`src/rtl/rob_pkg.sv`:
```
// Shared ROB sizing, used by rename, the execution units and the reorder buffer itself.
package rob_pkg;

  localparam int CPU_PREG_WIDTH    = 6;
  localparam int CPU_AREG_WIDTH    = 5;
  localparam int CPU_PC_WIDTH      = 12;
  localparam int CPU_ROB_ENTRIES   = 16;
  localparam int CPU_ROB_TAG_WIDTH = 4;

  // Tags double as buffer indices, so the depth has to be exactly 2**TAG_WIDTH.
  function automatic bit rob_geometry_ok(input int entries, input int tag_width);
    return entries == (1 << tag_width);
  endfunction

endpackage

```
`src/rtl/rob_ptr.sv`:
```
// Head/tail/count bookkeeping for the reorder buffer's circular storage.
module rob_ptr
  import rob_pkg::*;
#(
  parameter int ENTRIES   = CPU_ROB_ENTRIES,
  parameter int TAG_WIDTH = CPU_ROB_TAG_WIDTH
) (
  input  logic                 clk,
  input  logic                 rst,
  input  logic                 alloc_fire,
  input  logic                 retire_fire,
  output logic [TAG_WIDTH-1:0] head,
  output logic [TAG_WIDTH-1:0] tail,
  output logic [TAG_WIDTH:0]   count,
  output logic                 full,
  output logic                 empty
);

  // Pointers wrap naturally because the depth is a power of two; count breaks the full/empty tie.
  always_ff @(posedge clk or negedge rst) begin
    if (!rst) begin
      head  <= '0;
      tail  <= '0;
      count <= '0;
    end else begin
      if (alloc_fire) tail <= tail + TAG_WIDTH'(1);
      if (retire_fire) head <= head + TAG_WIDTH'(1);
      case ({alloc_fire, retire_fire})
        2'b10:   count <= count + (TAG_WIDTH+1)'(1);
        2'b01:   count <= count - (TAG_WIDTH+1)'(1);
        default: count <= count;
      endcase
    end
  end

  // Status flags come from registered state only.
  always_comb begin
    full  = (count == (TAG_WIDTH+1)'(ENTRIES));
    empty = (count == '0);
  end

endmodule

```
`src/rtl/rob.sv`:
```
// Reorder buffer: in-order allocation from rename, out-of-order completion, in-order retire.
module rob
  import rob_pkg::*;
#(
  parameter int PREG_WIDTH = CPU_PREG_WIDTH,
  parameter int AREG_WIDTH = CPU_AREG_WIDTH,
  parameter int PC_WIDTH   = CPU_PC_WIDTH,
  parameter int ENTRIES    = CPU_ROB_ENTRIES,
  parameter int TAG_WIDTH  = CPU_ROB_TAG_WIDTH
) (
  input  logic                  clk,
  input  logic                  rst,
  input  logic                  alloc_valid,
  output logic                  alloc_ready,
  input  logic                  alloc_has_rd,
  input  logic [AREG_WIDTH-1:0] alloc_areg,
  input  logic [PREG_WIDTH-1:0] alloc_preg,
  input  logic [PREG_WIDTH-1:0] alloc_old_preg,
  input  logic [PC_WIDTH-1:0]   alloc_pc,
  output logic [TAG_WIDTH-1:0]  alloc_tag,
  input  logic                  wb0_valid,
  input  logic                  wb1_valid,
  input  logic [TAG_WIDTH-1:0]  wb0_tag,
  input  logic [TAG_WIDTH-1:0]  wb1_tag,
  output logic                  commit_valid,
  output logic                  commit_has_rd,
  output logic [AREG_WIDTH-1:0] commit_areg,
  output logic [PREG_WIDTH-1:0] commit_preg,
  output logic [PREG_WIDTH-1:0] commit_free_preg,
  output logic [PC_WIDTH-1:0]   commit_pc,
  output logic [TAG_WIDTH:0]    count,
  output logic                  empty
);

  logic [TAG_WIDTH-1:0]  head;
  logic [TAG_WIDTH-1:0]  tail;
  logic                  full;
  logic                  alloc_fire;
  logic                  retire_fire;
  logic [ENTRIES-1:0]    valid_q;
  logic [ENTRIES-1:0]    complete_q;
  logic [ENTRIES-1:0]    wb_hit;
  logic                  has_rd_q   [ENTRIES];
  logic [AREG_WIDTH-1:0] areg_q     [ENTRIES];
  logic [PREG_WIDTH-1:0] preg_q     [ENTRIES];
  logic [PREG_WIDTH-1:0] old_preg_q [ENTRIES];
  logic [PC_WIDTH-1:0]   pc_q       [ENTRIES];

  rob_ptr #(
    .ENTRIES   (ENTRIES),
    .TAG_WIDTH (TAG_WIDTH)
  ) u_ptr (
    .clk         (clk),
    .rst         (rst),
    .alloc_fire  (alloc_fire),
    .retire_fire (retire_fire),
    .head        (head),
    .tail        (tail),
    .count       (count),
    .full        (full),
    .empty       (empty)
  );

  // Handshake and retire decisions; ready depends only on the registered count, so a same-cycle retire never frees a slot early.
  always_comb begin
    alloc_ready = !full;
    alloc_tag   = tail;
    alloc_fire  = alloc_valid && !full;
    retire_fire = valid_q[head] && complete_q[head];
  end

  // A writeback strobe only lands on an entry that is already valid, which also drops strobes aimed at the slot being allocated.
  always_comb begin
    wb_hit = '0;
    for (int i = 0; i < ENTRIES; i++) begin
      wb_hit[i] = valid_q[i] &&
                  ((wb0_valid && (wb0_tag == TAG_WIDTH'(i))) ||
                   (wb1_valid && (wb1_tag == TAG_WIDTH'(i))));
    end
  end

  // Per-entry valid/complete tracking: allocate at tail, complete on writeback, release at head on retire.
  always_ff @(posedge clk or negedge rst) begin
    if (!rst) begin
      valid_q    <= '0;
      complete_q <= '0;
    end else begin
      for (int i = 0; i < ENTRIES; i++) begin
        if (alloc_fire && (tail == TAG_WIDTH'(i))) begin
          valid_q[i]    <= 1'b1;
          complete_q[i] <= 1'b0;
        end else if (retire_fire && (head == TAG_WIDTH'(i))) begin
          valid_q[i]    <= 1'b0;
          complete_q[i] <= 1'b0;
        end else if (wb_hit[i]) begin
          complete_q[i] <= 1'b1;
        end
      end
    end
  end

  // Payload storage is only meaningful while valid, so it needs no reset.
  always_ff @(posedge clk) begin
    if (alloc_fire) begin
      has_rd_q[tail]   <= alloc_has_rd;
      areg_q[tail]     <= alloc_areg;
      preg_q[tail]     <= alloc_preg;
      old_preg_q[tail] <= alloc_old_preg;
      pc_q[tail]       <= alloc_pc;
    end
  end

  // Registered retire port: one pulse per retired entry, data holds between pulses.
  always_ff @(posedge clk or negedge rst) begin
    if (!rst) begin
      commit_valid     <= 1'b0;
      commit_has_rd    <= 1'b0;
      commit_areg      <= '0;
      commit_preg      <= '0;
      commit_free_preg <= '0;
      commit_pc        <= '0;
    end else begin
      commit_valid <= retire_fire;
      if (retire_fire) begin
        commit_has_rd    <= has_rd_q[head];
        commit_areg      <= areg_q[head];
        commit_preg      <= preg_q[head];
        commit_free_preg <= old_preg_q[head];
        commit_pc        <= pc_q[head];
      end
    end
  end

endmodule

```
`config.mk`:
```
export PLATFORM = ihp-sg13g2
export DESIGN_NAME = rob
export DESIGN_NICKNAME = d
export VERILOG_FILES = /design/src/rtl/rob_pkg.sv /design/src/rtl/rob_ptr.sv /design/src/rtl/rob.sv
export SDC_FILE = /design/constraint.sdc
export NUM_CORES = 1
export LEC_CHECK = 0
export BUFFER_PORTS_ARGS = -buffer_cell sg13g2_buf_2
export CORE_ASPECT_RATIO = 0.6
export CORE_MARGIN = 17
export CORE_UTILIZATION = 55
export CTS_CLUSTER_SIZE = 7
export DETAILED_ROUTE_END_ITERATION = 10
export PLACE_DENSITY = 0.75
export SLEW_MARGIN = 20
export SYNTH_ARGS = -nofsm -noshare
export SYNTH_HDL_FRONTEND = slang
export SYNTH_SLANG_ARGS = --single-unit
```
`constraint.sdc`:
```
create_clock -name clk -period 1.6 [get_ports clk]
set_clock_uncertainty 0.15 [all_clocks]
set_input_delay 0.24 -clock clk [delete_from_list [all_inputs] [get_ports clk]]
set_output_delay 0.24 -clock clk [all_outputs]
set_load 0.03 [all_outputs]
```
; ---- Word-level counts from Yosys, hierarchy flattened
; Memory sizes are Yosys's and may differ from the RTL's. A register that Yosys moved wholly into a read port is not among the register bits.
; Index checks and enable logic that the tools add are counted.
[totals]
ff_bits = 46
ramBits = 480
input_bits = 43
out_inout_bits = 42
elab_cells = 338
mem_count = 5
[op_classes]
n_addsub = 4
magnitude_cmp = 1
n_eq_ne = 63
muxes = 87
n_reduce_logical = 142
[mem_list]
columns = memory, words, word_bits, rd, rd_ports_with_merged_regs, write_ports, line
row1 = pc_q, 16, 12, 1, 1, 1, rob.sv:47  ; logic [PC_WIDTH-1:0] pc_q [ENTRIES];
row2 = old_preg_q, 16, 6, 1, 1, 1, rob.sv:46  ; logic [PREG_WIDTH-1:0] old_preg_q [ENTRIES];
row3 = preg_q, 16, 6, 1, 1, 1, rob.sv:45  ; logic [PREG_WIDTH-1:0] preg_q [ENTRIES];
row4 = areg_q, 16, 5, 1, 1, 1, rob.sv:44  ; logic [AREG_WIDTH-1:0] areg_q [ENTRIES];
row5 = has_rd_q, 16, 1, 1, 1, 1, rob.sv:43  ; logic has_rd_q [ENTRIES];
[ops]
columns = operator, count
row1 = $eq A4 B4 Y1 const B, 32
row2 = $mux W1, 84
row3 = $logic_and A1 B1 Y1, 82
row4 = $eq A4 B3 Y1 const B, 16
row5 = $reduce_bool A3 Y1, 16
row6 = $reduce_bool A2 Y1, 17
row7 = $eq A4 B2 Y1 const B, 8
row8 = $eq A4 B1 Y1 const B, 4
row9 = $logic_not A4 Y1, 4
row10 = $logic_or A1 B1 Y1, 16
row11 = $pmux W5 S2, 1
row12 = $add A4 B1 Y4 const B, 2
row13 = $bmux W1 S4, 2
row14 = $logic_not A1 Y1, 6
row15 = $add A5 B1 Y5 const B, 1
row16 = $eq A5 B5 Y1 const B, 1
row17 = $logic_not A5 Y1, 1
row18 = $lt A4 B5 Y1 const B, 1
row19 = $sub A5 B1 Y5 const B, 1
row20 = $eq A2 B1 Y1 const B, 1
row21 = $eq A2 B2 Y1 const B, 1

; ---- Longest topological paths before layout
; Gate-level depths: netlist (run 1).
[depth]
word_depth = 7
ltp_mapped = 10
mapped_depth_nobuf = 5

; ---- Modules after synthesis
; From an unflattened synthesis (run 1), not the netlist that was laid out.
[unflattened]
cells_unflattened = 1620
area_unflattened_um2 = 47319.3
[modules_own_cells]
columns = mod, n_inst, cells_each, area_per_inst_um2, seq_area_each_um2
row1 = rob, 1, 1573, 46276.1, 26600.9
row2 = rob_ptr, 1, 47, 1043.2, 636.9

; ---- Worst setup path before layout (run 1)
; No wires, ideal clock.
[synth_path]
kind = register to register
from = register u_ptr.count[2]
to = memory old_preg_q[2][0] in the netlist's numbering
setup_ns = 0.119
arrival_ns = 1.288
required_time_ns = 1.331
path_slack_ns = 0.042
path_stages_with_launch = 11
path_buffers = 5
period_less_slack_ns = 1.558
cell_sequence = dfrbpq_1 > buf_16 > nor4_2 > a21oi_2 > buf_8 > and3_2 > buf_8 > and2_2 > buf_16 > buf_16 > mux2_1
[synth_via]
elab_chain_cells = 5
[synth_rtl]
columns = element, line
row1 = from (decl), rob_ptr.sv:14  ; output logic [TAG_WIDTH:0] count,
row2 = from (signal assigned), rob_ptr.sv:29  ; 2'b10: count <= count + (TAG_WIDTH+1)'(1);
row3 = from (signal assigned), rob_ptr.sv:30  ; 2'b01: count <= count - (TAG_WIDTH+1)'(1);
row4 = from (signal assigned), rob_ptr.sv:31  ; default: count <= count;
row5 = $eq A5 B5 Y1, rob_ptr.sv:38  ; full = (count == (TAG_WIDTH+1)'(ENTRIES));
row6 = $logic_not A1 Y1, rob.sv:68  ; alloc_fire = alloc_valid && !full;
row7 = $logic_and A1 B1 Y1, rob.sv:68
row8 = $mux W1, rob.sv:104  ; if (alloc_fire) begin
row9 = $mux W1 (not written as such), rob.sv:108  ; old_preg_q[tail] <= alloc_old_preg;
row10 = to (decl), rob.sv:46
; No other way between the ends.

; ---- Worst setup path in the final report (run 1)
[layout_path]
from = register u_ptr.head[1]
to = register valid_q[12]
[layout_via]
elab_chain_cells = 5
word_cells_on_any_way = 8
cone_classes = 1 x eq/ne / 4 x mux / 3 x reduce/logical
[layout_rtl]
columns = element, line
row1 = from (decl), rob_ptr.sv:12  ; output logic [TAG_WIDTH-1:0] head,
row2 = from (signal assigned), rob_ptr.sv:27  ; if (retire_fire) head <= head + TAG_WIDTH'(1);
row3 = $bmux W1 S4, rob.sv:69  ; retire_fire = valid_q[head] && complete_q[head];
row4 = $mux W1 (not written as such), rob.sv:69
row5 = $logic_and A1 B1 Y1, rob.sv:69
row6 = $logic_and A1 B1 Y1 (*), rob.sv:92  ; end else if (retire_fire && (head == TAG_WIDTH'(i))) begin
row7 = $reduce_bool A2 Y1 (no line) (*), n/a
row8 = to (signal assigned), rob.sv:85  ; valid_q <= '0;
row9 = "to (signal, indexed assignment)", rob.sv:90  ; valid_q[i] <= 1'b1;
row10 = "to (signal, indexed assignment)", rob.sv:93  ; valid_q[i] <= 1'b0;
row11 = to (decl), rob.sv:40  ; logic [ENTRIES-1:0] valid_q;
; Mark *: on every way between the ends. The rest lies on a longest branch, timed or not. The select of a mux whose other input is x is not followed.
; A chain may end at the register's enable or synchronous reset.

==> results by stage, run 1 <==
Drt:
- Across all layers, the routed design uses 15000 vias.
- In the routed design, unresolved DRC markers number 0.
- The post-detailed-route via-to-cell ratio is 6.20.
- The total routed wirelength is 88100 microns.
- The detailed router put a total of 43600 microns of wire on Metal2.
- The first detailed-routing pass took 5 iterations.
- After detailed routing, the average wire length per cell comes to 36.4 microns.
- The routed design uses 43000 microns of Metal3 wire.
- In the detailed route, the total length drawn on Metal4 is 1230 microns.
- In this run the remaining antenna-violating nets after routing total 0.
- The number of DRC markers in iteration 0 is 585.

Timing:
- The max-fanout violation count came to 1.
- At the pin with the least slew margin, the transition time is 0.350 ns.
- The worst-case hold slack is 0.0690 ns.
- The setup violation total in the final timing report is 1.
- For the finished layout, the period the worst path requires is 1.62 ns.
- The number of hold violations in the final report is 0.
- In this run the tightest slew margin relative to its limit is 86.1%.
- Timing would allow up to 616 MHz.
- Setup slack on the critical path of the routed design comes to -0.0226 ns.
- Dividing the final minimum period by the clock period gives 101%.
- The number of max-slew violations in the final report is 0.
- Setup repair after global routing could not meet its margin everywhere.

Die:
- The floorplan step set the die height to 263 microns.
- The number of tap cells added at floorplan is 0.
- The die width is 415 microns.
- The starting density of the core is 56.5%.
- The initialized floorplan defines 59 standard-cell rows.
- The total die area is 109000 sq um.
- After floorplanning, the core was sized to cover 84800 sq um.
- The I/O pin count is 85.

Finish:
- The area growth from synthesis to layout is 21.2%.
- The multi-input combinational cells in the finished layout cover a total of 17500 sq um.
- The final cell utilization of the core is 68.4%.
- The register area is 27200 sq um.
- The library cell used most frequently in the layout, excluding fill and tap cells, is sg13g2_dfrbpq_1.
- Leaving out fill and tap cells, the most frequent cells in the layout are 552 x sg13g2_dfrbpq_1, 516 x sg13g2_mux2_1, 480 x sg13g2_tiehi, 158 x sg13g2_mux4_1, 132 x sg13g2_buf_1.
- Of the cells placed in the final design, the portion with a size suffix greater than 1 is 14.7%.
- The diode insertion count for antenna repair is 0.
- Fill cells in the final layout number 3414.
- The final layout contains 2461 nets.

Worst setup path:
- The kind of end point of the critical path is a flop.
- The number of buffers and inverters on the critical path is 4.
- The signal arrival time at the worst endpoint is 1.68 ns.
- The standard cell with the maximum stage delay on the critical path is sg13g2_mux4_1.
- Walking the worst path, the cells encountered are buf_8 > mux4_1 > a22oi_1 > a22oi_1 > buf_2 > buf_16 > buf_16 > nand3_1 > a21o_1.
- The maximum fanout along the worst path is 8.
- The kind of cell with the highest combined delay along the critical path is buffers and inverters.
- The category of the worst setup path launch point is a flop.
- The highest cell delay on the worst timing path is 0.22 ns.
- The class of the most critical setup path is flop to flop.
- For the worst setup path, the data required time is 1.66 ns.

Logic synthesis:
- Synthesis handed over a netlist of 1658 instances.
- The unique cell type count in the Yosys netlist is 38.
- Summed over all instances, the cell type with the most area after synthesis is sg13g2_dfrbpq_1.
- The synthesized design contains 556 register bits.
- The xor/xnor share of the synthesized area is 0.334%.
- After Yosys synthesis, and, or, nand and nor cells account for 2.73% of the synthesized area.
- The main combinational cell family by area after synthesis is multiplexers.
- The average instance area after synthesis is 28.9 sq um.
- Summed over its instances, the top area cell type makes up 56.9% of the synthesized netlist area.
- Of the post-synthesis cell area, the part taken by muxes is 32.1%.
- The post-synthesis compound-gate area fraction is 1.21%.
- By area the synthesized netlist is led by sg13g2_dfrbpq_1 57%, sg13g2_mux2_1 20%, sg13g2_mux4_1 13%.
- The share of the Yosys chip area taken by registers is 56.9%.
- For this run, the number of Yosys warnings is 1.
- The mapped netlist covers 47900 sq um.

GRT:
- Global routing consumed, over all layers together, 10.4% of the routing resources.
- The number of global-route vias before repair came to 16800.
- Entering global routing, the biggest net connects 17 pins.
- The global-route wire length before repair is 131000 microns.
- The global route total overflow is 0.
- The initial antenna violation count is 0.

Placed design:
- The count of buffers added on input and output ports is 84.
- At the end of routability-driven placement, the weighted congestion stood at 0.469.
- Summed over all nets, the half-perimeter wirelength after detailed placement is 64100 microns.
- Prior to clock tree synthesis, the placed netlist has a worst setup slack of -0.0412 ns.

Power:
- Summed over all cells, the static leakage comes to 2.20 uW.
- The power per standard cell area is 1050 nW/um^2.
- The highest ir drop seen on vdd is 21.5 mV.

Status:
- The final reports fail on max-fanout violations, negative setup slack.
- The flow ran to the end, but the final reports show violations.

Clocking:
- The number of buffers on the longest clock path is 3.
- The number of clock buffers added by TritonCTS is 97.
- Clock-pin slew was measured on the worst setup and hold paths at 0.02 ns.
- The clock net sink count is 556.
- The clock insertion delay at the later pin of the skew report is 0.33 ns.
- TritonCTS built the clock tree.
- The tree is rooted in a sg13g2_buf_16.
- The CTS H-tree depth is 4.

Hold path:
- In this run the worst hold path is classified as input port to flop.

Job:
- The count of maximum capacitance violations is 0.
-- cells in the mapped netlist, drive strengths merged --
master and count:
and4 8, mux4 158, nor2b 6, dfrbpq 556, nor4 4, nor3 16
tiehi 1, a21o 14, nor2 17, nand2 15, a22oi 9, or2 5
nand2b 16, nand3 10, nand4 5, or4 2, nand3b 5, and3 11
mux2 516, inv 26, a21oi 9, or3 1, and2 6, buf 207
o21ai 24, xnor2 11
-- state kept, by name, summed over array words and instances, names as in the netlist --
signal and flops:
commit_valid 1, areg_q 80, commit_pc 12, preg_q 96
complete_q 16, commit_preg 6, valid_q 16, commit_has_rd 1
u_ptr.count 5, old_preg_q 96, commit_free_preg 6, u_ptr.tail 4
pc_q 192, has_rd_q 16, u_ptr.head 4, commit_areg 5
-- metal layers --
metal	up-vias	share of wire (%)	GRT usage [%]
Metal2	7058	50	22.8
Metal1	7707	-	-
Metal4	12	1.4	0.177
Metal3	201	49	18.8
Metal5	-	0.19	0.0592
-- final timing paths --
check | startpoint | slack [ns] | depth (start not counted) | endpoint
max reg2reg | u_ptr.head[1] | -0.02 | 9 | valid_q[12]
max in group asynchronous | rst | 0.67 | 3 | commit_areg[3]
min reg2reg | complete_q[10] | 0.15 | 2 | complete_q[10]
min in group asynchronous | rst | 0.21 | 2 | valid_q[15]
min | alloc_old_preg[4] | 0.07 | 2 | old_preg_q[0][4]
max | u_ptr.head[1] | -0.02 | 9 | valid_q[12]
-- worst register-to-register path, stage delays in order (launching register included) --
cell	delay, ns
sg13g2_dfrbpq_2	0.21
sg13g2_buf_8	0.10
sg13g2_mux4_1	0.22
sg13g2_a22oi_1	0.09
sg13g2_a22oi_1	0.14
sg13g2_buf_2	0.13
sg13g2_buf_16	0.09
sg13g2_buf_16	0.07
sg13g2_nand3_1	0.17
sg13g2_a21o_1	0.15
-- area by class of cell --
class                      count  area share (%)
sequential                   556            47.0
multi-input combinational    868            30.1
clock buffer                  97            7.59
tie                          480            6.01
timing repair buffer         389            9.09
inverter                      26           0.247
clock inverter                 1          0.0188
-- what timing repair did --
| item | 4_1_cts | 5_1_grt |
|---|---|---|
| hold endpoints to repair | 96 | 0 |
| setup buffers | 1 | 15 |
| gates resized for setup | 10 | 40 |
| pin swaps | 1 | 8 |
| setup endpoints to repair | 16 | 251 |
| hold buffers | 27 | 0 |
-- cells by family (layout without fill, tap and decap cells) --
family	Yosys count	in the layout
flops	556	556
xor+xnor	11	11
mux	674	674
buf+inv	233	513
simple gates	127	127
other cells	1	480
compound gates	56	56
-- where the power goes --
group,total [uW],switching [uW],internal [uW]
Sequential,30300,2470,27800
Combinational,17400,6420,10900
Clock,13100,4320,8800
-- stage by stage --
| stage | setup TNS [ns] | cell area (sq um) | instances | power, uW |
|---|---|---|---|---|
| after detailed placement | -0.878 | 52600 | 2278 | 47100 |
| after floorplan | 0 | 51300 | 2137 | 43000 |
| after global routing | -1.20 | 58000 | 2417 | 62900 |
| after CTS | -0.0266 | 57600 | 2404 | 60400 |
| final | -0.0226 | 58000 | 2417 | 60800 |
| after global placement | -0.0490 | 52600 | 2278 | 46600 |
Power figures use the tool's default switching activity.
==> run 2, diff against run 1 <==
--- a/config.mk
+++ b/config.mk
@@ -5,13 +5,12 @@
 export SDC_FILE = /design/constraint.sdc
 export NUM_CORES = 1
 export LEC_CHECK = 0
-export BUFFER_PORTS_ARGS = -buffer_cell sg13g2_buf_2
 export CORE_ASPECT_RATIO = 0.6
 export CORE_MARGIN = 17
-export CORE_UTILIZATION = 55
+export CORE_UTILIZATION = 29
 export CTS_CLUSTER_SIZE = 7
 export DETAILED_ROUTE_END_ITERATION = 10
-export PLACE_DENSITY = 0.75
+export DONT_BUFFER_PORTS = 1
 export SLEW_MARGIN = 20
 export SYNTH_ARGS = -nofsm -noshare
 export SYNTH_HDL_FRONTEND = slang
==> results by stage, run 2 (synthesis results as in run 1) <==
Status:
- The flow ran to the end, but the final reports show violations.
- The final reports fail on max-fanout violations, negative setup slack.

Placed design:
- During placement, the flow inserted port buffers numbering 0.
- The congestion estimate from routability-driven global placement came to 0.463.
- Detailed placement ended at an HPWL of 70000 microns.
- The number of instances in the placed design is 2145.

GRT:
- The initial antenna violation count was 0.
- The global route total overflow is 0.
- Entering global routing, the biggest net connects 77 pins.
- The total global-route track usage is 6.34%.
- The number of global-route vias before repair is 16500.
- The global-route wire length before repair is 140000 microns.

Drt:
- After detailed routing, the number of remaining DRC violations is 0.
- The first routing iteration left 511 violations.
- The total routed wirelength is 99000 microns.
- The detailed-routed wire length on Metal4 is 898 microns.
- The detailed router put a total of 47300 microns of wire on Metal2.
- The pre-antenna-repair detailed-routing pass consisted of 4 iterations.
- In the detailed route, the total length drawn on Metal3 is 50700 microns.
- The total number of vias is 14800.
- The post-detailed-route count of antenna-violating nets is 0.
- The post-detailed-route via-to-cell ratio is 6.25.
- Dividing the detail-routed wire length by the instance count gives 41.8 microns.

Clocking:
- Clock tree synthesis selected as its root buffer the cell sg13g2_buf_16.
- Clock latency on the worst-skew pair, taken at its later pin, is 0.34 ns.
- TritonCTS built the clock tree.
- After clock tree synthesis, the clock-pin slew on the worst setup and hold paths is 0.02 ns.
- Buffers inserted during clock tree synthesis total 97.
- The clock passes through at most 3 buffers.
- The clock drives 556 sinks.
- The CTS H-tree depth is 4.

Timing:
- The worst pin sits at a relative slew slack of 77.8%.
- The maximum clock frequency is 622 MHz.
- The worst setup margin is -0.00666 ns.
- The max-fanout violation count came to 3.
- Setup repair after global routing could not meet its margin everywhere.
- The setup violation total in the final timing report is 1.
- The number of max-slew violations in the final report came to 0.
- The part of the cycle the worst path needs is 100%.
- Final hold analysis gives a worst-case slack of 0.109 ns.
- The worst-margin pin slew is 0.556 ns.
- The number of hold violations in the final report is 0.
- The final critical-path required period is 1.61 ns.
- The post-route setup TNS is -0.00666 ns.

Worst setup path:
- The critical path is of the flop to flop type.
- For the worst setup path, the data required time is 1.65 ns.
- For the worst setup path, the data arrival time is 1.66 ns.
- The maximum fanout along the worst path is 7.
- The kind of end point of the critical path is a flop.
- The category of the worst setup path launch point is a flop.

Finish:
- The register with the most flip-flops in the final layout is pc_q.
- In the layout the commonest cells are 550 x sg13g2_dfrbpq_1, 516 x sg13g2_mux2_1, 480 x sg13g2_tiehi, 158 x sg13g2_mux4_1, 144 x sg13g2_buf_1.
- The area growth from synthesis to layout is 20.2%.
- In the final layout, the registers with the most flip-flops are pc_q (192), old_preg_q (96), preg_q (96).
- The count of cells in the finished layout, fillers not included, comes to 2370.
- The register with the most flip-flops in the layout has 192 of them.
- The number of filler instances in the final layout is 9682.
- The final cell utilization of the core is 35.4%.
- The number of antenna diodes in the final layout is 0.
- The post-route netlist has 12.1% of its cells at a drive strength greater than 1.
- The net count of the finished layout is 2414.
- The most common cell after layout, fill and taps aside is sg13g2_dfrbpq_1.

Die:
- The core area is 162000 sq um.
- The die is 558 microns wide.
- The vertical die dimension is 349 microns.
- The I/O pin count is 85.
- Once the floorplan was initialized, standard cells occupied 29.5% of the core.
- The number of tap cells added at floorplan is 0.
- The initialized floorplan defines 82 standard-cell rows.
- The total die area is 195000 sq um.

Hold path:
- The type of the most critical hold path is input port to flop.

Power:
- IR analysis of the VDD net gives a maximum drop of 18.7 mV.
- Dividing total power by cell area gives a power density of 1070 nW/um^2.
- The static power due to leakage is 7.04 uW.

Job:
- The tool flagged a number of max-cap violations equal to 0.
## run 2: stage by stage
| step | setup slack (ns) | total power [uW] | instance area, sq um |
|---|---|---|---|
| final | -0.00666 | 61500 | 57500 |
| after global routing | -0.0726 | 63700 | 57500 |
| after CTS | -0.00513 | 61100 | 56500 |
| after detailed placement | -0.333 | 47100 | 51100 |
| after global placement | -0.0603 | 46700 | 51100 |
| after floorplan | 0.0425 | 43000 | 51300 |
## run 2: final timing paths
kind | from | end | slack (ns) | cells past startpoint
min in group asynchronous | rst | commit_preg[0] | 0.75 | 1
max in group asynchronous | rst | commit_pc[1] | 0.24 | 3
worst min register to register | complete_q[5] | complete_q[5] | 0.15 | 2
worst max register to register | u_ptr.head[1] | complete_q[5] | -0.007 | 9
worst max-delay path | u_ptr.head[1] | complete_q[5] | -0.007 | 9
worst min-delay path | wb1_tag[3] | complete_q[2] | 0.11 | 4
## run 2: worst max-delay path, cell delays in order, from the launching register on
cell	delay, ns
sg13g2_dfrbpq_2	0.21
sg13g2_buf_8	0.10
sg13g2_mux4_1	0.25
sg13g2_a22oi_1	0.12
sg13g2_a22oi_1	0.14
sg13g2_buf_8	0.13
sg13g2_buf_8	0.08
sg13g2_buf_8	0.07
sg13g2_and4_1	0.11
sg13g2_nor3_1	0.11
## run 2: timing repair
item                                    4_1_cts  5_1_grt
hold buffers                                 41        3
setup buffers                                 8       15
cloned                                        0        0
pin swaps                                     6       21
gates resized for setup                      46       43
endpoints found under the hold margin       537       49
endpoints found under the setup margin      203      255
## run 2: final cells by class
cell class	count	area [sq um]	share of cell area, %
clock inverter	1	10.9	0.0189
tie	480	3480	6.06
sequential	556	27200	47.4
timing repair buffer	342	4780	8.30
clock buffer	97	4400	7.65
inverter	26	143	0.249
multi-input combinational	868	17500	30.3
## run 2: where the power goes
part	switching (uW)	internal (uW)
registers	3030	27900
clock network	4410	8800
logic	6250	11100
## run 2: routing by layer
| layer | part of all wire [%] | vias up | global-route usage [%] |
|---|---|---|---|
| Metal2 | 48 | 7018 | 13.5 |
| Metal4 | 0.91 | 0 | 0.0106 |
| Metal1 | - | 7641 | - |
| Metal5 | 0 | - | 0 |
| Metal3 | 51 | 156 | 12.0 |
